The PDK used here is IHP SG13G2 with a modified .lib file: the timing, capacitance and power values were changed, while the .lef, .gds and wire RC files are unchanged. All results below are for the modified .lib, and differ from what the original PDK gives.

### src/rtl/ysyx_22040127_mem_arbiter.sv
// ---------------------------------------------------------------------------
// ysyx_22040127_mem_arbiter
//
// Purpose: shares one memory port between a read-only instruction-fetch (IF)
// requester and a read/write data (D) requester. Only one transaction is
// outstanding at a time. The controller moves through IDLE -> ISSUE -> WAIT
// and then back to IDLE.
//
// Transaction flow:
//   IDLE  : pick an owner, latch its fields, and pulse that owner's gnt for
//           that one cycle.
//   ISSUE : drive mem_req with the latched fields until mem_gnt.
//   WAIT  : hold until mem_rvalid. If mem_rvalid never arrives, the
//           transaction ends in an error completion after TIMEOUT_CYC cycles.
//           The timeout counts cycles spent in ISSUE and WAIT together.
//
// Parameters:
//   TIMEOUT_CYC : cycles in ISSUE+WAIT before an error completion
//   AW          : address width
//
// Ports:
//   clk, rst                          clock (rising edge); async active-high reset
//   if_req/if_addr                    fetch request (read only)
//   if_gnt/if_rvalid/if_rdata/if_err  fetch grant and completion
//   d_req/d_we/d_addr/d_wdata/d_wmask data request (read or write)
//   d_gnt/d_rvalid/d_rdata/d_err      data grant and completion
//   mem_req/mem_we/mem_addr/mem_wdata/mem_wmask  shared memory request
//   mem_gnt/mem_rvalid/mem_rdata      shared memory handshake and response
//
// Configuration macro:
//   YSYX_22040127_ARB_RR_EN : when defined, simultaneous requests alternate,
//                             preferring the requester not granted last.
//                             When undefined, the data requester has fixed
//                             priority.
// ---------------------------------------------------------------------------
module ysyx_22040127_mem_arbiter #(
    parameter int TIMEOUT_CYC = 255,
    parameter int AW          = 64
) (
    input  logic          clk,
    input  logic          rst,
    input  logic          if_req,
    input  logic [AW-1:0] if_addr,
    output logic          if_gnt,
    output logic          if_rvalid,
    output logic [63:0]   if_rdata,
    output logic          if_err,
    input  logic          d_req,
    input  logic          d_we,
    input  logic [AW-1:0] d_addr,
    input  logic [63:0]   d_wdata,
    input  logic [7:0]    d_wmask,
    output logic          d_gnt,
    output logic          d_rvalid,
    output logic [63:0]   d_rdata,
    output logic          d_err,
    output logic          mem_req,
    output logic          mem_we,
    output logic [AW-1:0] mem_addr,
    output logic [63:0]   mem_wdata,
    output logic [7:0]    mem_wmask,
    input  logic          mem_gnt,
    input  logic          mem_rvalid,
    input  logic [63:0]   mem_rdata
);

    // The counter must hold TIMEOUT_CYC and is never narrower than 8 bits.
    localparam int CW_RAW = $clog2(TIMEOUT_CYC + 1);
    localparam int CW     = (CW_RAW > 8) ? CW_RAW : 8;
    localparam logic [CW-1:0] CNT_ONE   = {{(CW-1){1'b0}}, 1'b1};
    localparam logic [CW-1:0] CNT_LIMIT = CW'(TIMEOUT_CYC);

    localparam logic OWN_IF = 1'b0;
    localparam logic OWN_D  = 1'b1;

    typedef enum logic [1:0] {
        ST_IDLE  = 2'd0,
        ST_ISSUE = 2'd1,
        ST_WAIT  = 2'd2
    } state_e;

    state_e          state_q, state_d;
    logic [CW-1:0]   cnt_q, cnt_d;
    logic            owner_q, owner_d;
    logic            we_q, we_d;
    logic [AW-1:0]   addr_q, addr_d;
    logic [63:0]     wdata_q, wdata_d;
    logic [7:0]      wmask_q, wmask_d;

    logic            pick_d_s;
    logic            grant_s;
    logic            timeout_s;
    logic            done_ok_s;
    logic            done_err_s;
    logic            done_s;

`ifdef YSYX_22040127_ARB_RR_EN
    // The pointer records the last owner granted. It resets to IF, so the
    // first contended grant goes to the data requester.
    logic            rr_q, rr_d;

    // Alternating arbitration: on contention, pick the requester not granted last.
    always_comb begin
        pick_d_s = 1'b0;
        if (if_req && d_req) begin
            pick_d_s = (rr_q == OWN_IF);
        end else begin
            pick_d_s = d_req;
        end
    end
`else
    // Fixed-priority arbitration: the data requester wins any contention.
    always_comb begin
        pick_d_s = d_req;
    end
`endif

    // Derived control: grant qualification, timeout, and completion.
    // The grant is gated by rst so that every output stays low while reset is
    // held, even if requesters keep their req asserted.
    always_comb begin
        grant_s    = (state_q == ST_IDLE) && (if_req || d_req) && !rst;
        timeout_s  = (state_q != ST_IDLE) && (cnt_q == CNT_LIMIT);
        done_ok_s  = (state_q == ST_WAIT) && mem_rvalid;
        done_err_s = timeout_s && !done_ok_s;
        done_s     = done_ok_s || done_err_s;
    end

    // Next-state logic, latching of the winner's fields, and counter update.
    always_comb begin
        state_d = state_q;
        cnt_d   = cnt_q;
        owner_d = owner_q;
        we_d    = we_q;
        addr_d  = addr_q;
        wdata_d = wdata_q;
        wmask_d = wmask_q;
`ifdef YSYX_22040127_ARB_RR_EN
        rr_d    = rr_q;
`endif
        case (state_q)
            ST_IDLE: begin
                // Clearing here means the counter reads 0 in the first ISSUE cycle.
                cnt_d = {CW{1'b0}};
                if (grant_s) begin
                    state_d = ST_ISSUE;
                    owner_d = pick_d_s;
`ifdef YSYX_22040127_ARB_RR_EN
                    rr_d    = pick_d_s;
`endif
                    if (pick_d_s) begin
                        we_d    = d_we;
                        addr_d  = d_addr;
                        wdata_d = d_wdata;
                        wmask_d = d_wmask;
                    end else begin
                        we_d    = 1'b0;
                        addr_d  = if_addr;
                        wdata_d = d_wdata;
                        wmask_d = 8'h00;
                    end
                end else begin
                    state_d = ST_IDLE;
                end
            end
            ST_ISSUE: begin
                cnt_d = cnt_q + CNT_ONE;
                if (timeout_s) begin
                    state_d = ST_IDLE;
                end else if (mem_gnt) begin
                    state_d = ST_WAIT;
                end else begin
                    state_d = ST_ISSUE;
                end
            end
            ST_WAIT: begin
                cnt_d = cnt_q + CNT_ONE;
                if (done_s) begin
                    state_d = ST_IDLE;
                end else begin
                    state_d = ST_WAIT;
                end
            end
            default: begin
                state_d = ST_IDLE;
                cnt_d   = {CW{1'b0}};
            end
        endcase
    end

    // State and transaction registers; reset abandons any transaction in flight.
    always_ff @(posedge clk or posedge rst) begin
        if (rst) begin
            state_q <= ST_IDLE;
            cnt_q   <= {CW{1'b0}};
            owner_q <= OWN_IF;
            we_q    <= 1'b0;
            addr_q  <= {AW{1'b0}};
            wdata_q <= 64'h0;
            wmask_q <= 8'h00;
`ifdef YSYX_22040127_ARB_RR_EN
            rr_q    <= OWN_IF;
`endif
        end else begin
            state_q <= state_d;
            cnt_q   <= cnt_d;
            owner_q <= owner_d;
            we_q    <= we_d;
            addr_q  <= addr_d;
            wdata_q <= wdata_d;
            wmask_q <= wmask_d;
`ifdef YSYX_22040127_ARB_RR_EN
            rr_q    <= rr_d;
`endif
        end
    end

    // Requester-facing and memory-facing outputs.
    // rdata follows mem_rdata and is qualified only by rvalid. The one
    // exception is an error completion, where rdata is forced to 0.
    always_comb begin
        if_gnt    = grant_s && !pick_d_s;
        d_gnt     = grant_s && pick_d_s;
        if_rvalid = done_s && (owner_q == OWN_IF);
        d_rvalid  = done_s && (owner_q == OWN_D);
        if_err    = done_err_s && (owner_q == OWN_IF);
        d_err     = done_err_s && (owner_q == OWN_D);
        if (done_err_s) begin
            if_rdata = 64'h0;
            d_rdata  = 64'h0;
        end else begin
            if_rdata = mem_rdata;
            d_rdata  = mem_rdata;
        end
        mem_req   = (state_q == ST_ISSUE);
        mem_we    = we_q;
        mem_addr  = addr_q;
        mem_wdata = wdata_q;
        mem_wmask = wmask_q;
    end

endmodule
### config.mk
export PLATFORM = ihp-sg13g2
export DESIGN_NAME = ysyx_22040127_mem_arbiter
export DESIGN_NICKNAME = d
export VERILOG_FILES = /design/src/rtl/ysyx_22040127_mem_arbiter.sv
export SDC_FILE = /design/constraint.sdc
export NUM_CORES = 1
export LEC_CHECK = 0
export BUFFER_PORTS_ARGS = -buffer_cell sg13g2_buf_2
export CORE_ASPECT_RATIO = 1.5
export CORE_UTILIZATION = 43
export DETAILED_ROUTE_END_ITERATION = 6
export GPL_TIMING_DRIVEN = 0
export LIB_FILES = /design/modified/sg13g2_stdcell_typ_1p20V_25C.lib
export PLACE_DENSITY = 0.86
export SLEW_MARGIN = 20
export SYNTH_ARGS = -nofsm -noshare
export SYNTH_HDL_FRONTEND = slang
export SYNTH_SLANG_ARGS = --single-unit
### constraint.sdc
create_clock -name clk -period 2.5 [get_ports clk]
set_input_delay 0.5 -clock clk [delete_from_list [all_inputs] [get_ports clk]]
set_output_delay 0.5 -clock clk [all_outputs]
set_load 0.02 [all_outputs]
### ihp-sg13g2_excerpts/config.mk
# Some lines of ihp-sg13g2/config.mk
# The design's config.mk overrides what is set with ?=.
export DONT_USE_CELLS += \
sg13g2_lgcp_1 \
sg13g2_sighold \
sg13g2_slgcp_1 \
sg13g2_dfrbp_2
export IO_PLACER_V ?= Metal2
export IO_PLACER_H ?= Metal3
export MIN_ROUTING_LAYER    ?= Metal2
export MAX_ROUTING_LAYER    ?= Metal5
### ihp-sg13g2_excerpts/tech.lef
# Some lines of ihp-sg13g2/lef/sg13g2_tech.lef
LAYER Metal2
  TYPE ROUTING ;
  DIRECTION VERTICAL ;
  PITCH 0.48 ;
  WIDTH 0.20 ;
END Metal2
LAYER Metal3
  TYPE ROUTING ;
  DIRECTION HORIZONTAL ;
  PITCH 0.42 ;
  WIDTH 0.20 ;
END Metal3
LAYER Metal4
  TYPE ROUTING ;
  DIRECTION VERTICAL ;
  PITCH 0.48 ;
  WIDTH 0.20 ;
END Metal4
LAYER Metal5
  TYPE ROUTING ;
  DIRECTION HORIZONTAL ;
  PITCH 0.42 ;
  WIDTH 0.20 ;
END Metal5
# Some lines of ihp-sg13g2/lef/sg13g2_stdcell.lef
SITE CoreSite
  CLASS CORE ;
  SIZE 0.48 BY 3.78 ;
END CoreSite
### ihp-sg13g2_excerpts/setRC.tcl
# Some lines of ihp-sg13g2/setRC.tcl
# Resistance in kohm and capacitance in pF, per um of wire. Final timing uses extracted values instead.
set_layer_rc -layer Metal2 -resistance 2.53519E-03 -capacitance 1.69121E-04
set_layer_rc -layer Metal3 -resistance 1.54329E-03 -capacitance 1.82832E-04
set_layer_rc -layer Metal4 -resistance 6.31424E-04 -capacitance 1.66454E-04
set_layer_rc -layer Metal5 -resistance 6.84051E-04 -capacitance 8.57431E-05
set_wire_rc -signal -resistance 2.07259E-03 -capacitance 1.73072E-04
set_wire_rc -clock -resistance 2.48603E-03 -capacitance 1.44812E-04
### ihp-sg13g2_excerpts/modified/cells.lib
/* modified .lib (not the original values) */
/* Excerpt of the modified library that the flow read. It holds, for a selection of cell families,
   the type with the most total area after synthesis of the first run. It also covers part of the
   worst setup path after synthesis of the first run. Delay tables are given for some arcs of that
   path, cut to the rows and columns near its slews and loads. The other tables are samples, cut to
   their first index points. Other cells, attributes and tables are omitted. */
/* /design/modified/sg13g2_stdcell_typ_1p20V_25C.lib (modified) */
library (sg13g2_stdcell_typ_1p20V_25C) {
  delay_model : table_lookup;
  capacitive_load_unit (1,pf);
  leakage_power_unit : "1pW";
  time_unit : "1ns";
  voltage_unit : "1V";
  input_threshold_pct_fall : 50;
  input_threshold_pct_rise : 50;
  nom_voltage : 1.2;
  output_threshold_pct_fall : 50;
  output_threshold_pct_rise : 50;
  slew_lower_threshold_pct_fall : 20;
  slew_lower_threshold_pct_rise : 20;
  slew_upper_threshold_pct_fall : 80;
  slew_upper_threshold_pct_rise : 80;
  power_lut_template (POWER_7x7ds1) {
    variable_1 : input_transition_time;
    variable_2 : total_output_net_capacitance;
  }
  lu_table_template (TIMING_DELAY_7x7ds1) {
    variable_1 : input_net_transition;
    variable_2 : total_output_net_capacitance;
  }
  power_lut_template (passive_POWER_7x1ds1) {
    variable_1 : input_transition_time;
  }
  cell (sg13g2_a22oi_1) {
    area : 10.8486;
    cell_leakage_power : 130.533;
    pin (Y) {
      direction : "output";
      function : "!((A1*A2)+(B1*B2))";
      timing () {
        related_pin : "A1";
        timing_sense : negative_unate;
        timing_type : combinational;
        cell_rise (TIMING_DELAY_7x7ds1) {
          index_1 ("0.0186, 0.0966");
          index_2 ("0.001, 0.0234");
          values ( \
            "0.0470455, 0.161429", \
            "0.0713644, 0.190405" \
          );
        }
      }
      internal_power () {
        related_pin : "B2";
        rise_power (POWER_7x7ds1) {
          index_1 ("0.0186, 0.0966");
          index_2 ("0.001, 0.0234");
          values ( \
            "0.00188737, 0.00206559", \
            "0.00169423, 0.00190067" \
          );
        }
      }
    }
    pin (A1) {
      direction : "input";
      capacitance : 0.00279325;
      rise_capacitance : 0.00277251;
      fall_capacitance : 0.00281399;
    }
    pin (A2) {
      direction : "input";
      capacitance : 0.00278612;
      rise_capacitance : 0.00283235;
      fall_capacitance : 0.0027399;
    }
    pin (B1) {
      direction : "input";
      capacitance : 0.00273408;
      rise_capacitance : 0.00285754;
      fall_capacitance : 0.00261063;
    }
    pin (B2) {
      direction : "input";
      capacitance : 0.00271385;
      rise_capacitance : 0.00277091;
      fall_capacitance : 0.0026568;
    }
  }
  cell (sg13g2_and2_1) {
    area : 9.072;
    cell_leakage_power : 127.977;
    pin (X) {
      direction : "output";
      function : "(A*B)";
      timing () {
        related_pin : "B";
        timing_sense : positive_unate;
        timing_type : combinational;
        cell_rise (TIMING_DELAY_7x7ds1) {
          index_1 ("0.0186, 0.0966");
          index_2 ("0.001, 0.0234");
          values ( \
            "0.0538569, 0.106177", \
            "0.0773543, 0.130275" \
          );
        }
      }
    }
    pin (A) {
      direction : "input";
      capacitance : 0.00200862;
      rise_capacitance : 0.00201005;
      fall_capacitance : 0.00200718;
    }
    pin (B) {
      direction : "input";
      capacitance : 0.00200353;
      rise_capacitance : 0.00204571;
      fall_capacitance : 0.00196136;
    }
  }
  cell (sg13g2_buf_1) {
    area : 7.2576;
    cell_leakage_power : 147.825;
    pin (X) {
      direction : "output";
      function : "A";
      timing () {
        related_pin : "A";
        timing_sense : positive_unate;
        timing_type : combinational;
        cell_rise (TIMING_DELAY_7x7ds1) {
          index_1 ("0.0186, 0.0966");
          index_2 ("0.001, 0.0234, 0.039");
          values ( \
            "0.0303175, 0.0703421, 0.0969235", \
            "0.0506143, 0.0910291, 0.117654" \
          );
        }
      }
    }
    pin (A) {
      direction : "input";
      capacitance : 0.00190125;
      rise_capacitance : 0.00192589;
      fall_capacitance : 0.0018766;
    }
  }
  cell (sg13g2_buf_2) {
    area : 9.072;
    pin (X) {
      direction : "output";
      function : "A";
      timing () {
        related_pin : "A";
        timing_sense : positive_unate;
        timing_type : combinational;
        cell_rise (TIMING_DELAY_7x7ds1) {
          index_1 ("0.0186, 0.0966, 0.174");
          index_2 ("0.001, 0.0468");
          values ( \
            "0.0342017, 0.0769832", \
            "0.0570401, 0.100481", \
            "0.0718171, 0.116162" \
          );
        }
      }
    }
    pin (A) {
      direction : "input";
      capacitance : 0.00220018;
      rise_capacitance : 0.00223692;
      fall_capacitance : 0.00216344;
    }
  }
  cell (sg13g2_buf_8) {
    area : 23.5872;
    pin (X) {
      direction : "output";
      function : "A";
      timing () {
        related_pin : "A";
        timing_sense : positive_unate;
        timing_type : combinational;
        cell_rise (TIMING_DELAY_7x7ds1) {
          index_1 ("0.0186, 0.0966");
          index_2 ("0.001, 0.1872");
          values ( \
            "0.0340809, 0.0785137", \
            "0.0571439, 0.102294" \
          );
        }
      }
    }
    pin (A) {
      direction : "input";
      capacitance : 0.00719526;
      rise_capacitance : 0.00731543;
      fall_capacitance : 0.00707508;
    }
  }
  cell (sg13g2_dfrbpq_1) {
    area : 48.9888;
    cell_leakage_power : 587.093;
    pin (Q) {
      direction : "output";
      function : "IQ";
      timing () {
        related_pin : "CLK";
        timing_sense : non_unate;
        timing_type : rising_edge;
        cell_rise (TIMING_DELAY_7x7ds1) {
          index_1 ("0.0186, 0.0966, 0.174");
          index_2 ("0.001, 0.0234");
          values ( \
            "0.15006, 0.212694", \
            "0.186128, 0.249314", \
            "0.21077, 0.27384" \
          );
        }
      }
    }
    pin (CLK) {
      direction : "input";
      capacitance : 0.00207726;
      rise_capacitance : 0.00222701;
      fall_capacitance : 0.00190255;
      internal_power () {
        rise_power (passive_POWER_7x1ds1) {
          index_1 ("0.0186, 0.0966, 0.174");
          values ( \
            "0.00718042, 0.00692933, 0.00694648" \
          );
        }
      }
    }
    pin (D) {
      direction : "input";
      capacitance : 0.00106471;
      rise_capacitance : 0.00105715;
      fall_capacitance : 0.00107229;
    }
    pin (RESET_B) {
      direction : "input";
      capacitance : 0.00381499;
      rise_capacitance : 0.00382244;
      fall_capacitance : 0.00380879;
    }
    ff (IQ,IQN) {
      clear : "RESET_B'";
      clocked_on : "CLK";
      next_state : "D";
    }
  }
  cell (sg13g2_inv_1) {
    area : 5.4432;
    cell_leakage_power : 93.2447;
    pin (Y) {
      direction : "output";
      function : "!(A)";
      timing () {
        related_pin : "A";
        timing_sense : negative_unate;
        timing_type : combinational;
        cell_rise (TIMING_DELAY_7x7ds1) {
          index_1 ("0.0186, 0.0966, 0.174");
          index_2 ("0.001, 0.0234, 0.039");
          values ( \
            "0.0133671, 0.055183, 0.0832891", \
            "0.0258917, 0.0827964, 0.112022", \
            "0.0321485, 0.10467, 0.137304" \
          );
        }
      }
    }
    pin (A) {
      direction : "input";
      capacitance : 0.00212191;
      rise_capacitance : 0.00216021;
      fall_capacitance : 0.00208363;
    }
  }
  cell (sg13g2_mux2_1) {
    area : 18.144;
    cell_leakage_power : 229.095;
    pin (X) {
      direction : "output";
      function : "(!S*A0)+(S*A1)";
      timing () {
        related_pin : "A0";
        timing_sense : positive_unate;
        timing_type : combinational;
        cell_rise (TIMING_DELAY_7x7ds1) {
          index_1 ("0.0186, 0.0966, 0.174");
          index_2 ("0.001, 0.0234");
          values ( \
            "0.0785401, 0.148746", \
            "0.113845, 0.184382", \
            "0.13787, 0.209294" \
          );
        }
      }
      internal_power () {
        related_pin : "S";
        rise_power (POWER_7x7ds1) {
          index_1 ("0.0186, 0.0966");
          index_2 ("0.001, 0.0234, 0.039");
          values ( \
            "0.00816909, 0.00851163, 0.00853638", \
            "0.00808689, 0.00841206, 0.00846462" \
          );
        }
      }
    }
    pin (A0) {
      direction : "input";
      capacitance : 0.00269713;
      rise_capacitance : 0.00273832;
      fall_capacitance : 0.00265594;
    }
    pin (A1) {
      direction : "input";
      capacitance : 0.00279807;
      rise_capacitance : 0.00283909;
      fall_capacitance : 0.00275705;
    }
    pin (S) {
      direction : "input";
      capacitance : 0.0048988;
      rise_capacitance : 0.00494369;
      fall_capacitance : 0.00485391;
    }
  }
  cell (sg13g2_nand2_1) {
    area : 7.2576;
    cell_leakage_power : 94.2449;
    pin (Y) {
      direction : "output";
      function : "!(A*B)";
      timing () {
        related_pin : "A";
        timing_sense : negative_unate;
        timing_type : combinational;
        cell_fall (TIMING_DELAY_7x7ds1) {
          index_1 ("0.0186, 0.0966");
          index_2 ("0.001, 0.0234");
          values ( \
            "0.0177881, 0.0732438", \
            "0.0312294, 0.0977034" \
          );
        }
      }
    }
    pin (A) {
      direction : "input";
      capacitance : 0.00230874;
      rise_capacitance : 0.00234211;
      fall_capacitance : 0.00227538;
    }
    pin (B) {
      direction : "input";
      capacitance : 0.0023825;
      rise_capacitance : 0.00247682;
      fall_capacitance : 0.00228816;
    }
  }
  cell (sg13g2_nand3_1) {
    area : 9.072;
    pin (Y) {
      direction : "output";
      function : "!(A*B*C)";
      timing () {
        related_pin : "C";
        timing_sense : negative_unate;
        timing_type : combinational;
        cell_rise (TIMING_DELAY_7x7ds1) {
          index_1 ("0.0186, 0.0966");
          index_2 ("0.001, 0.0234");
          values ( \
            "0.0185181, 0.0565775", \
            "0.0364346, 0.0823593" \
          );
        }
      }
    }
    pin (A) {
      direction : "input";
      capacitance : 0.00230382;
      rise_capacitance : 0.00233259;
      fall_capacitance : 0.00227504;
    }
    pin (B) {
      direction : "input";
      capacitance : 0.00240759;
      rise_capacitance : 0.00249193;
      fall_capacitance : 0.00232326;
    }
    pin (C) {
      direction : "input";
      capacitance : 0.00238334;
      rise_capacitance : 0.0024802;
      fall_capacitance : 0.00228647;
    }
  }
  cell (sg13g2_nor2_1) {
    area : 7.2576;
    cell_leakage_power : 137.653;
    pin (Y) {
      direction : "output";
      function : "!(A+B)";
      timing () {
        related_pin : "A";
        timing_sense : negative_unate;
        timing_type : combinational;
        cell_rise (TIMING_DELAY_7x7ds1) {
          index_1 ("0.0186, 0.0966");
          index_2 ("0.001, 0.0234, 0.039");
          values ( \
            "0.0285246, 0.117584, 0.178633", \
            "0.0446152, 0.138747, 0.200002" \
          );
        }
      }
    }
    pin (A) {
      direction : "input";
      capacitance : 0.00297987;
      rise_capacitance : 0.00295194;
      fall_capacitance : 0.0030078;
    }
    pin (B) {
      direction : "input";
      capacitance : 0.00286068;
      rise_capacitance : 0.00293291;
      fall_capacitance : 0.00278843;
    }
  }
  cell (sg13g2_o21ai_1) {
    area : 9.072;
    cell_leakage_power : 115.242;
    pin (Y) {
      direction : "output";
      function : "!((A1+A2)*B1)";
      timing () {
        related_pin : "A1";
        timing_sense : negative_unate;
        timing_type : combinational;
        cell_rise (TIMING_DELAY_7x7ds1) {
          index_1 ("0.0186, 0.0966");
          index_2 ("0.001, 0.0234, 0.039");
          values ( \
            "0.046789, 0.156539, 0.231689", \
            "0.0667438, 0.179222, 0.25457" \
          );
        }
      }
    }
    pin (A1) {
      direction : "input";
      capacitance : 0.00259609;
      rise_capacitance : 0.00266742;
      fall_capacitance : 0.00252477;
    }
    pin (A2) {
      direction : "input";
      capacitance : 0.00257226;
      rise_capacitance : 0.00271621;
      fall_capacitance : 0.00242832;
    }
    pin (B1) {
      direction : "input";
      capacitance : 0.00247142;
      rise_capacitance : 0.00254071;
      fall_capacitance : 0.00240212;
    }
  }
  cell (sg13g2_or3_1) {
    area : 12.7008;
    cell_leakage_power : 204.831;
    pin (X) {
      direction : "output";
      function : "(A+B+C)";
      timing () {
        related_pin : "A";
        timing_sense : positive_unate;
        timing_type : combinational;
        cell_rise (TIMING_DELAY_7x7ds1) {
          index_1 ("0.0186, 0.0966");
          index_2 ("0.001, 0.0234, 0.039");
          values ( \
            "0.0548729, 0.112367, 0.149521", \
            "0.0896257, 0.147455, 0.184575" \
          );
        }
      }
    }
    pin (A) {
      direction : "input";
      capacitance : 0.00274988;
      rise_capacitance : 0.0027611;
      fall_capacitance : 0.00273868;
    }
    pin (B) {
      direction : "input";
      capacitance : 0.00267929;
      rise_capacitance : 0.00271824;
      fall_capacitance : 0.00264033;
    }
    pin (C) {
      direction : "input";
      capacitance : 0.00254726;
      rise_capacitance : 0.00264935;
      fall_capacitance : 0.00244519;
    }
  }
  cell (sg13g2_xor2_1) {
    area : 14.5152;
    cell_leakage_power : 201.451;
    pin (X) {
      direction : "output";
      function : "(A^B)";
      timing () {
        related_pin : "A";
        timing_sense : non_unate;
        timing_type : combinational;
        cell_rise (TIMING_DELAY_7x7ds1) {
          index_1 ("0.0186, 0.0966");
          index_2 ("0.001, 0.0234, 0.039");
          values ( \
            "0.04933, 0.16016, 0.236068", \
            "0.0733653, 0.187964, 0.264119" \
          );
        }
      }
    }
    pin (A) {
      direction : "input";
      capacitance : 0.00545801;
      rise_capacitance : 0.00552297;
      fall_capacitance : 0.00539304;
    }
    pin (B) {
      direction : "input";
      capacitance : 0.00487883;
      rise_capacitance : 0.00495593;
      fall_capacitance : 0.00480173;
    }
  }
}
# results with the modified .lib
======== The excerpt's cells in the synthesized netlist of the first run ========
instances and area
  cell             number  total area (um2)
  dfrbpq_1         148     7250.3
  mux2_1           64      1161.2
  a22oi_1          75      813.6
  and2_1           65      589.7
  o21ai_1          65      589.7
  buf_1            74      537.1
  inv_1            78      424.6
  buf_2            22      199.6
  buf_8            5       117.9
  nor2_1           15      108.9
  xor2_1           5       72.6
  nand2_1          4       29.0
  nand3_1          3       27.2
  or3_1            1       12.7
  other types (9)  17      223.2
  all cells        641     12157.3

======== Slew, load and delay along the worst setup path after synthesis of the first run ========
OpenSTA, ideal clock, no wires.
start of the path
  path kind ............................... input to output
  arrival at the input port ............... 0.5000 ns
arc by arc
  cell     arc   edge in and out  input transition (ns)  load capacitance (pF)  arc delay (ns)
  nand2_1  A->Y  rise->fall       0.0000                 0.0023                 0.0176
  nand3_1  C->Y  fall->rise       0.0190                 0.0022                 0.0207
  buf_2    A->X  rise->rise       0.0170                 0.0118                 0.0438
  buf_8    A->X  rise->rise       0.0219                 0.0415                 0.0447
  buf_8    A->X  rise->rise       0.0208                 0.0205                 0.0394
  and2_1   B->X  rise->rise       0.0145                 0.0219                 0.1015
  buf_1    A->X  rise->rise       0.0756                 0.0200                 0.0793
at the end point
  data arrival time ....................... 0.8470 ns
  required time ........................... 2.0000 ns
  slack ................................... 1.1530 ns

# results with the modified .lib
==> metrics.csv, run 1 <==
stage,metric,value,unit
clock_network,number of buffers added by the clock tree synthesis step,49,
setup_path,Setup crit end kind,output pin,
detailed_routing,routed wl Metal3,19400,um
place,RD Place Congestion,0.650,
cells_and_area,number of inserted diodes,0,
clock_network,number of post-CTS setup repair buffers,0,
detailed_routing,Initial DRT Pass Iterations,5,
detailed_routing,number of antenna-violating nets in the routed design,0,
timing,minimum clock period,1.79,ns
detailed_routing,Routed Metal2 length,21300,um
logic_synthesis,synthesized cell area,12200,um^2
setup_path,element type at the critical path start,register,
power,overall power after layout,9.17,mW
setup_path,cell count of the worst reg-to-reg path,8,
place,total of buffers placed on input and output ports,541,
cells_and_area,combined area of the multi-input logic cells,3560,um^2
setup_path,endpoint arrival time on the critical path,1.29,ns
detailed_routing,via/cell ratio,5.47,
worst_hold_path,Hold Crit Class,register to register,
floorplanning,core area,27900,um^2
timing,Hold Slack,0.244,ns
worst_hold_path,Hold Startpoint,mem_addr[22],
clock_network,clock tree root buffer cell,buf_8,
timing,share of the clock period used by the worst path after layout,0.717,
status,violated checks,max-fanout violations,
setup_path,Reg2Reg Setup Slack,1.34,ns
run,Max-cap violations,0,
global_route,global-route congestion overflow total,0,
clock_network,CTS max path bufs,3,
global_route,wire length of the first global-routing pass,58500,um
logic_synthesis,warning count from the yosys run,1,
floorplanning,Die X-Extent,172,um
floorplanning,overall die height,241,um
floorplanning,I/O pin count,543,
timing,Slew @ Worst Pin,0.219,ns
setup_path,worst r2r src,state_q[0],
cells_and_area,register area,7250,um^2
timing,maximum clock rate,558,MHz
worst_hold_path,hold worst-path end,mem_addr[22],
clock_network,number of H-tree branching levels,5,
global_route,maximum number of pins on one net before global-route repair,17,
setup_path,CP most frequent cell,buf_2,
cells_and_area,final standard cell utilization of the core,0.685,
status,result of the run,"finished, violations left",
clock_network,quantity of gates resized following cts,0,
clock_network,number of hold-repair buffers added at the cts stage,0,
logic_synthesis,"FF+latch count, synth",148,
floorplanning,starting density of the core,0.435,
floorplanning,full die area,41500,um^2
detailed_routing,DRC violation count after routing,0,
power,Peak supply drop,0.00742,V
setup_path,endpoint required time on the critical path,2.00,ns
floorplanning,Row Count,54,
clock_network,CTS sink count,148,
setup_path,Crit Path Class,register to output pin,
clock_network,clock tree from TritonCTS,built,
logic_synthesis,"Distinct cells, synth",23,
floorplanning,tap cells,0,
detailed_routing,Vias,7144,
power,clock network power share,0.303,
power,fraction of power consumed by combinational cells,0.325,
cells_and_area,"leading cell type in the layout, fill and taps excluded",buf_2,
detailed_routing,wire length after detailed routing,43100,um
cells_and_area,count of filler cells inserted in the layout,1254,
timing,number of max-fanout violations in the final report,1,
place,estimated wirelength of the detail-placed design,36900,um
logic_synthesis,sequential element share of the synthesized area,0.596,
power,total leakage power,880,nW
power,internal power consumption,6.42,mW
global_route,number of antenna violations at the first check in global routing,0,
power,total power density per cell area,479,nW/um^2
timing,Final Setup Violations,0,
power,part of the total power dissipated in sequential elements,0.373,
worst_hold_path,instance count along the most critical hold path,2,
cells_and_area,Syn-to-layout area delta,57.3,%
timing,smallest setup slack after layout,0.707,ns
cells_and_area,final standard cell count with taps included and fillers excluded,1305,
power,Net Sw Frac,0.299,
global_route,global-route total usage across every layer,0.130,
logic_synthesis,mean instance size in the synthesized netlist,19.0,um^2
timing,worst slew slack as a fraction of its limit,0.913,
logic_synthesis,syn_nets,912,
power,Psw,2.75,mW
detailed_routing,1st-iter DRT viols,546,
cells_and_area,Layout Nets,1566,
detailed_routing,post-DR wirelength/cell,33.0,um
setup_path,"Cell Chain, Critical Path",and4_1 -> buf_2 -> and4_1 -> buf_2 -> nand3_1 -> buf_2 -> buf_8 -> buf_1 -> buf_8 -> buf_1 -> and2_1 -> buf_1 -> buf_2,
global_route,via count of the first global-routing pass,7179,
setup_path,critical path's largest stage delay,0.20,ns
place,Inst Count DP,1242,
logic_synthesis,Mapped Cells,641,
setup_path,reg-to-reg critical path endpoint,mem_wdata[35],
clock_network,Clock Latency Late Sink,0.19,ns
cells_and_area,share of layout cells above drive strength 1,0.487,
place,dpl ws,0.843,ns
clock_network,Worst-path clk slew,0.01,ns
timing,Setup Skew,0.00352,ns
timing,Final Hold Violating Endpoints,0,
setup_path,peak fanout along the critical path,8,
detailed_routing,Metal4 WL post-DR,2390,um
setup_path,cell with the biggest individual delay on the critical path,dfrbpq_1,
timing,RSZ-0062 raised after global routing,false,
timing,final-report max-slew violation count,0,
cells_and_area,most frequent cells in the layout,"575 x buf_2, 148 x dfrbpq_1, 136 x buf_1",
-- Yosys cell counts, drive strengths merged --
library cell  count  area share
inv              78       0.035
dfrbpq          148        0.60
nor2b             2      0.0015
xor2              5      0.0060
xnor2             2      0.0024
o21ai            65       0.049
or3               1      0.0010
and4              2      0.0024
mux2             64       0.096
nand3             3      0.0022
a21o              1      0.0010
nand2             4      0.0024
buf             106       0.076
nor2             15      0.0090
nand2b            1     0.00075
and2             65       0.049
nor3              2      0.0027
or2               1     0.00075
nor4              1     0.00090
a22oi            75       0.067
-- through the flow --
step	setup TNS (ns)	cell area, um^2
after floorplan	0	12200
final	0	19100
after CTS	0	19100
after global routing	0	19100
after global placement	-2.06	17100
after detailed placement	0	17500
-- final cells by class --
| cell class | count | share of cell area |
|---|---|---|
| inverters | 78 | 0.0222 |
| clock buffers | 61 | 0.0843 |
| plain buffers | 106 | 0.0485 |
| flip-flops and latches | 148 | 0.379 |
| multi-input cells | 309 | 0.186 |
| repair buffers | 603 | 0.280 |
-- layer usage --
metal / GRT usage / up-vias / part of all wire
Metal1: - / 3530 / -
Metal2: 0.325 / 3303 / 0.49
Metal3: 0.198 / 311 / 0.45
Metal4: 0.00807 / 0 / 0.055
Metal5: 0 / - / 0
-- state kept, by name, summed over array words and instances (netlist names) --
signal / cells
mem_we: 1
cnt_q: 8
owner_q: 1
mem_addr: 64
mem_wmask: 8
state_q: 2
mem_wdata: 64
-- logic make-up after synthesis --
logic type | after synthesis | synth area share
AND/OR/NAND/NOR | 97 | 0.0721
AO/OA/AOI/OAI | 141 | 0.116
multiplexers | 64 | 0.0955
XOR/XNOR | 7 | 0.00836
buffers and inverters | 184 | 0.111
flip-flops | 148 | 0.596
-- how the worst max path moves through the flow --
stage                    to  slack, ns        from  cells after the start
2_1_floorplan      cnt_q[0]       0.49         rst                      2
3_3_place_gp   mem_wdata[0]      -0.04         rst                      2
3_5_place_dp   if_rdata[54]       0.84  mem_rvalid                     11
4_1_cts        if_rdata[54]       0.69    cnt_q[2]                     13
5_1_grt        if_rdata[54]       0.63    cnt_q[0]                     13
6_report       if_rdata[54]       0.71    cnt_q[0]                     13
-- power by group through the flow --
| stage | Sequential (mW) | Combinational, mW | Clock [mW] |
|---|---|---|---|
| 5_1_grt | 3.50 | 3.17 | 2.89 |
| 2_1_floorplan | 3.95 | 0.896 | 0 |
| 6_report | 3.42 | 2.98 | 2.78 |
| 3_3_place_gp | 3.38 | 2.85 | 0 |
| 4_1_cts | 3.42 | 2.98 | 2.78 |
| 3_5_place_dp | 3.40 | 2.99 | 0 |
-- worst max-delay path, delay by kind of cell, from the launching register on --
| family | cells | cell delay [ns] |
|---|---|---|
| buffers and inverters | 9 | 0.53 |
| and+or+nand+nor | 4 | 0.36 |
| DFF | 1 | 0.20 |
(Power assumes the default switching activity.)
==> run 2: changes to the inputs <==
- clock period: 2.5 -> 1.73 ns (I/O delays scaled with it)
# results with the modified .lib
==> metrics.csv, run 2 (synthesized netlist as in run 1, its figures left out) <==
stage,metric,value,unit,change
status,result of the run,"finished, violations left",,
status,violated checks,max-fanout violations,,
setup_path,gate family responsible for the most delay along the worst path,buffers and inverters,,
power,total leakage power,887,nW,+0.76%
run,Max-cap violations,0,,unchanged
setup_path,CP most frequent cell,buf_2,,
clock_network,Worst-path clk slew,0.01,ns,about the same
worst_hold_path,Hold Crit Class,register to register,,
setup_path,endpoint required time on the critical path,1.38,ns,-0.62 ns
setup_path,Reg2Reg Setup Slack,0.59,ns,-0.75 ns
timing,share of the clock period used by the worst path after layout,0.924,,
place,estimated wirelength of the detail-placed design,35600,um,-3.6%
setup_path,Setup crit end kind,output pin,,
timing,Slew @ Worst Pin,0.205,ns,-0.0132 ns
power,internal power consumption,9.28,mW,+44%
global_route,global-route total usage across every layer,0.126,,-0.00412
clock_network,Clock Latency Late Sink,0.19,ns,about the same
setup_path,CP bufs+invs,9,,unchanged
cells_and_area,share of layout cells above drive strength 1,0.489,,+0.00153
worst_hold_path,instance count along the most critical hold path,2,,unchanged
power,fraction of power consumed by combinational cells,0.323,,-0.002
setup_path,reg-to-reg critical path endpoint,mem_wdata[33],,
clock_network,CTS max path bufs,3,,unchanged
worst_hold_path,Hold Startpoint,mem_addr[11],,
clock_network,number of hold-repair buffers added at the cts stage,0,,unchanged
power,part of the total power dissipated in sequential elements,0.374,,about the same
cells_and_area,Layout Nets,1566,,unchanged
cells_and_area,most frequent cells in the layout,"576 x buf_2, 148 x dfrbpq_1, 135 x buf_1",,
timing,RSZ-0062 raised after global routing,false,,
cells_and_area,Syn-to-layout area delta,57.4,%,about the same
timing,final-report max-slew violation count,0,,unchanged
setup_path,endpoint arrival time on the critical path,1.25,ns,-0.04 ns
setup_path,peak fanout along the critical path,8,,unchanged
setup_path,cell with the biggest individual delay on the critical path,dfrbpq_1,,
clock_network,number of post-CTS setup repair buffers,0,,unchanged
setup_path,critical path's largest stage delay,0.19,ns,about the same
power,clock network power share,0.303,,about the same
clock_network,number of H-tree branching levels,5,,unchanged
detailed_routing,number of antenna-violating nets in the routed design,0,,unchanged
clock_network,clock tree root buffer cell,buf_8,,
detailed_routing,post-DR wirelength/cell,32.0,um,-3.2%
setup_path,element type at the critical path start,register,,
floorplanning,overall die height,241,um,unchanged
detailed_routing,wire length after detailed routing,41700,um,-3.2%
place,total of buffers placed on input and output ports,541,,unchanged
clock_network,CTS sink count,148,,unchanged
floorplanning,starting density of the core,0.435,,unchanged
worst_hold_path,hold worst-path end,mem_addr[11],,
clock_network,clock tree from TritonCTS,built,,
place,Inst Count DP,1244,,+0.16%
timing,Final Hold Violating Endpoints,0,,unchanged
cells_and_area,final standard cell utilization of the core,0.685,,about the same
cells_and_area,count of filler cells inserted in the layout,1240,,-1.1%
floorplanning,Die X-Extent,172,um,unchanged
global_route,global-route congestion overflow total,0,,unchanged
cells_and_area,register area,7250,um^2,unchanged
timing,Final Setup Violations,0,,unchanged
global_route,wire length of the first global-routing pass,56900,um,-2.8%
timing,Setup Skew,0.00585,ns,+0.00233 ns
power,Peak supply drop,0.00882,V,+19%
detailed_routing,DRC violation count after routing,0,,unchanged
global_route,number of antenna violations at the first check in global routing,0,,unchanged
power,total power density per cell area,690,nW/um^2,+44%
setup_path,worst r2r src,state_q[1],,
clock_network,quantity of gates resized following cts,0,,unchanged
detailed_routing,Vias,6997,,-2.1%
cells_and_area,final standard cell count with taps included and fillers excluded,1305,,unchanged
detailed_routing,Initial DRT Pass Iterations,5,,unchanged
detailed_routing,via/cell ratio,5.36,,-2.1%
global_route,via count of the first global-routing pass,7076,,-1.4%
floorplanning,full die area,41500,um^2,unchanged
timing,number of max-fanout violations in the final report,1,,unchanged
cells_and_area,number of inserted diodes,0,,unchanged
setup_path,cell count of the worst reg-to-reg path,8,,unchanged
timing,Setup TNS,0,ns,unchanged
global_route,maximum number of pins on one net before global-route repair,17,,unchanged
floorplanning,core area,27900,um^2,unchanged
setup_path,Crit Path Class,register to output pin,,
floorplanning,I/O pin count,543,,unchanged
timing,worst slew slack as a fraction of its limit,0.918,,+0.00528
floorplanning,Row Count,54,,unchanged
timing,minimum clock period,1.60,ns,
cells_and_area,"leading cell type in the layout, fill and taps excluded",buf_2,,
timing,maximum clock rate,626,MHz,
floorplanning,tap cells,0,,unchanged
cells_and_area,combined area of the multi-input logic cells,3560,um^2,unchanged
power,Net Sw Frac,0.297,,-0.00258
detailed_routing,1st-iter DRT viols,522,,-4.4%
power,Psw,3.92,mW,+43%
setup_path,"Cell Chain, Critical Path",and4_1 -> buf_2 -> and4_1 -> buf_2 -> nand3_1 -> buf_2 -> buf_8 -> buf_2 -> buf_8 -> buf_1 -> and2_1 -> buf_1 -> buf_2,,
place,RD Place Congestion,0.623,,-4.3%
clock_network,number of buffers added by the clock tree synthesis step,49,,unchanged
-- run 2: cell count changes in the layout (fill, tap and decap cells not counted) --
| cell | previous run | this run |
|---|---|---|
| inv_2 | 0 | 1 |
| inv_1 | 78 | 77 |
| buf_1 | 136 | 135 |
| buf_2 | 575 | 576 |
-- run 2: worst register-to-register path, delay by kind of cell, from the launching register on --
kind          cells  stage delay (ns)
buf+inv           5             0.49
simple gates      2             0.16
mux               1             0.20
flops             1             0.17
-- run 2: area by class of cell --
cell class	count	area share
Buffer	106	0.0485
Sequential cell	148	0.379
Inverter	78	0.0223
Timing Repair Buffer	603	0.280
Multi-Input combinational cell	309	0.186
Clock buffer	61	0.0843
-- run 2: worst max path at each step --
stage | startpoint | to | slack (ns) | depth (start not counted)
2_1_floorplan | rst | cnt_q[0] | 0.49 | 2
5_1_grt | cnt_q[0] | if_rdata[53] | 0.03 | 13
3_5_place_dp | cnt_q[0] | if_rdata[53] | 0.27 | 13
6_report | cnt_q[1] | if_rdata[53] | 0.13 | 13
4_1_cts | cnt_q[0] | if_rdata[53] | 0.06 | 13
3_3_place_gp | rst | mem_wdata[62] | 0.19 | 2
-- run 2: stage by stage --
stage	setup WS (ns)	hold slack [ns]	area (um^2)	total power, mW
after floorplan	0.492	0.245	12200	6.99
after global placement	0.187	0.240	17100	8.96
after detailed placement	0.271	0.240	17500	9.18
after CTS	0.0615	0.245	19100	13.2
after global routing	0.0265	0.255	19100	13.8
final	0.132	0.245	19100	13.2
-- run 2: power groups by stage --
stage          clock network [mW]  logic, mW  registers (mW)
3_5_place_dp                    0       4.28            4.90
5_1_grt                      4.18       4.54            5.05
4_1_cts                      4.02       4.28            4.93
6_report                     4.00       4.27            4.93
2_1_floorplan                   0       1.30            5.70
3_3_place_gp                    0       4.09            4.87
-- run 2: routing by layer --
layer	GRT usage	wire (um)	up-vias
Metal1	-	-	3533
Metal2	0.312	20800	3237
Metal3	0.197	19300	227
Metal4	0.00350	1530	0
Metal5	0	0	-
==> run 3: changes to the inputs <==
- CORE_UTILIZATION: 43 -> 46
- PLACE_DENSITY: 0.86 -> 0.91
- clock period: 1.73 -> 1.96 ns (I/O delays scaled with it)
# results with the modified .lib
==> metrics.csv, run 3 (synthesized netlist as in run 1, its figures left out) <==
stage,metric,value,unit,change
status,result of the run,"finished, violations left",,
status,violated checks,max-fanout violations,,
clock_network,number of post-CTS setup repair buffers,0,,unchanged
detailed_routing,post-DR wirelength/cell,38.1,um,+19%
timing,Setup Skew,0.0132,ns,+0.00738 ns
clock_network,CTS max path bufs,3,,unchanged
floorplanning,overall die height,234,um,-2.8%
floorplanning,Die X-Extent,168,um,-2.6%
detailed_routing,wire length after detailed routing,49700,um,+19%
clock_network,number of H-tree branching levels,5,,unchanged
timing,Final Setup Violations,0,,unchanged
detailed_routing,via/cell ratio,5.94,,+11%
clock_network,quantity of gates resized following cts,0,,unchanged
power,total leakage power,767,nW,-14%
timing,Hold Slack,0.243,ns,-0.00150 ns
cells_and_area,share of layout cells above drive strength 1,0.487,,-0.00191
timing,Setup TNS,0,ns,unchanged
cells_and_area,count of filler cells inserted in the layout,1009,,-19%
clock_network,Clock Latency Late Sink,0.20,ns,about the same
cells_and_area,final standard cell utilization of the core,0.735,,+0.0497
global_route,via count of the first global-routing pass,7683,,+8.6%
timing,Final Hold Violating Endpoints,0,,unchanged
run,Max-cap violations,0,,unchanged
clock_network,clock tree from TritonCTS,built,,
setup_path,element type at the critical path start,register,,
place,total of buffers placed on input and output ports,541,,unchanged
power,overall power after layout,12.0,mW,-9.2%
global_route,wire length of the first global-routing pass,69100,um,+21%
detailed_routing,1st-iter DRT viols,779,,+49%
cells_and_area,most frequent cells in the layout,"575 x buf_2, 148 x dfrbpq_1, 137 x buf_1",,
cells_and_area,Layout Nets,1567,,+0.064%
floorplanning,full die area,39300,um^2,-5.4%
clock_network,clock tree root buffer cell,buf_8,,
place,estimated wirelength of the detail-placed design,39300,um,+10%
detailed_routing,Initial DRT Pass Iterations,5,,unchanged
setup_path,gate family responsible for the most delay along the worst path,buffers and inverters,,
worst_hold_path,Hold Crit Class,register to register,,
detailed_routing,DRC violation count after routing,0,,unchanged
timing,number of max-fanout violations in the final report,1,,unchanged
place,Inst Count DP,1245,,+0.080%
setup_path,Setup crit end kind,output pin,,
global_route,global-route total usage across every layer,0.166,,+0.0400
setup_path,CP bufs+invs,9,,unchanged
setup_path,cell with the biggest individual delay on the critical path,dfrbpq_1,,
detailed_routing,Vias,7756,,+11%
setup_path,endpoint arrival time on the critical path,1.32,ns,+0.07 ns
floorplanning,I/O pin count,543,,unchanged
setup_path,peak fanout along the critical path,8,,unchanged
floorplanning,starting density of the core,0.467,,+0.0315
power,total power density per cell area,626,nW/um^2,-9.2%
clock_network,number of buffers added by the clock tree synthesis step,49,,unchanged
detailed_routing,Metal4 WL post-DR,4820,um,+220%
detailed_routing,Routed Metal2 length,22700,um,+8.8%
cells_and_area,Syn-to-layout area delta,57.4,%,about the same
timing,minimum clock period,1.72,ns,
detailed_routing,number of antenna-violating nets in the routed design,0,,unchanged
clock_network,CTS sink count,148,,unchanged
clock_network,Worst-path clk slew,0.01,ns,about the same
power,Peak supply drop,0.00727,V,-18%
global_route,global-route congestion overflow total,0,,unchanged
timing,RSZ-0062 raised after global routing,false,,
timing,final-report max-slew violation count,0,,unchanged
global_route,number of antenna violations at the first check in global routing,0,,unchanged
cells_and_area,"leading cell type in the layout, fill and taps excluded",buf_2,,
timing,maximum clock rate,583,MHz,
setup_path,"Cell Chain, Critical Path",and4_1 -> buf_2 -> and4_1 -> buf_2 -> nand3_1 -> buf_2 -> buf_8 -> buf_1 -> buf_8 -> buf_1 -> and2_1 -> buf_1 -> buf_2,,
cells_and_area,final standard cell count with taps included and fillers excluded,1306,,+0.077%
floorplanning,tap cells,0,,unchanged
timing,worst slew slack as a fraction of its limit,0.915,,-0.00321
timing,share of the clock period used by the worst path after layout,0.876,,
floorplanning,Row Count,52,,-3.7%
cells_and_area,number of inserted diodes,0,,unchanged
detailed_routing,routed wl Metal3,22200,um,+15%
floorplanning,core area,26000,um^2,-6.7%
clock_network,number of hold-repair buffers added at the cts stage,0,,unchanged
setup_path,endpoint required time on the critical path,1.57,ns,+0.19 ns
setup_path,critical path's largest stage delay,0.21,ns,+0.02 ns
setup_path,CP most frequent cell,buf_2,,
setup_path,Crit Path Class,register to output pin,,
global_route,maximum number of pins on one net before global-route repair,17,,unchanged
place,RD Place Congestion,0.656,,+5.4%
timing,Slew @ Worst Pin,0.213,ns,+0.00804 ns
run 3: worst min-delay path, stage by stage, from the launching register on:
cell	delay, ns
dfrbpq_1	0.16
inv_1	0.02
o21ai_1	0.03
run 3: layout make-up:
type,instances,area (um^2),share of cell area
Buffer,106,927,0.0484
Clock buffer,61,1610,0.0843
Inverter,78,425,0.0222
Multi-Input combinational cell,309,3560,0.186
Sequential cell,148,7250,0.379
Timing Repair Buffer,604,5370,0.280
run 3: report_power, final:
part / switching (mW) / total [mW] / internal, mW
clock network: 0.953 / 3.58 / 2.63
logic: 2.32 / 3.98 / 1.66
registers: 0.520 / 4.43 / 3.91
run 3: worst paths after layout:
path                              start            end  slack (ns)  depth (start not counted)
hold reg to reg            mem_addr[22]   mem_addr[22]        0.24                          2
min in group asynchronous           rst   mem_wdata[5]        0.56                          4
max in group asynchronous           rst  mem_wdata[39]        0.98                          7
hold / removal             mem_addr[22]   mem_addr[22]        0.24                          2
setup reg to reg             state_q[0]  mem_wdata[58]        0.70                          8
setup / recovery               cnt_q[0]   if_rdata[22]        0.24                         13
run 3: layer usage:
metal	global-route usage	part of all wire
Metal5	0	0.00010
Metal4	0.0375	0.097
Metal3	0.249	0.45
Metal2	0.397	0.46
run 3: stage by stage:
step	cell area (um^2)	worst slack, ns
final	19100	0.243
after global routing	19100	0.149
after CTS	19100	0.232
after detailed placement	17500	0.448
after global placement	17100	-0.489
after floorplan	12200	0.0556
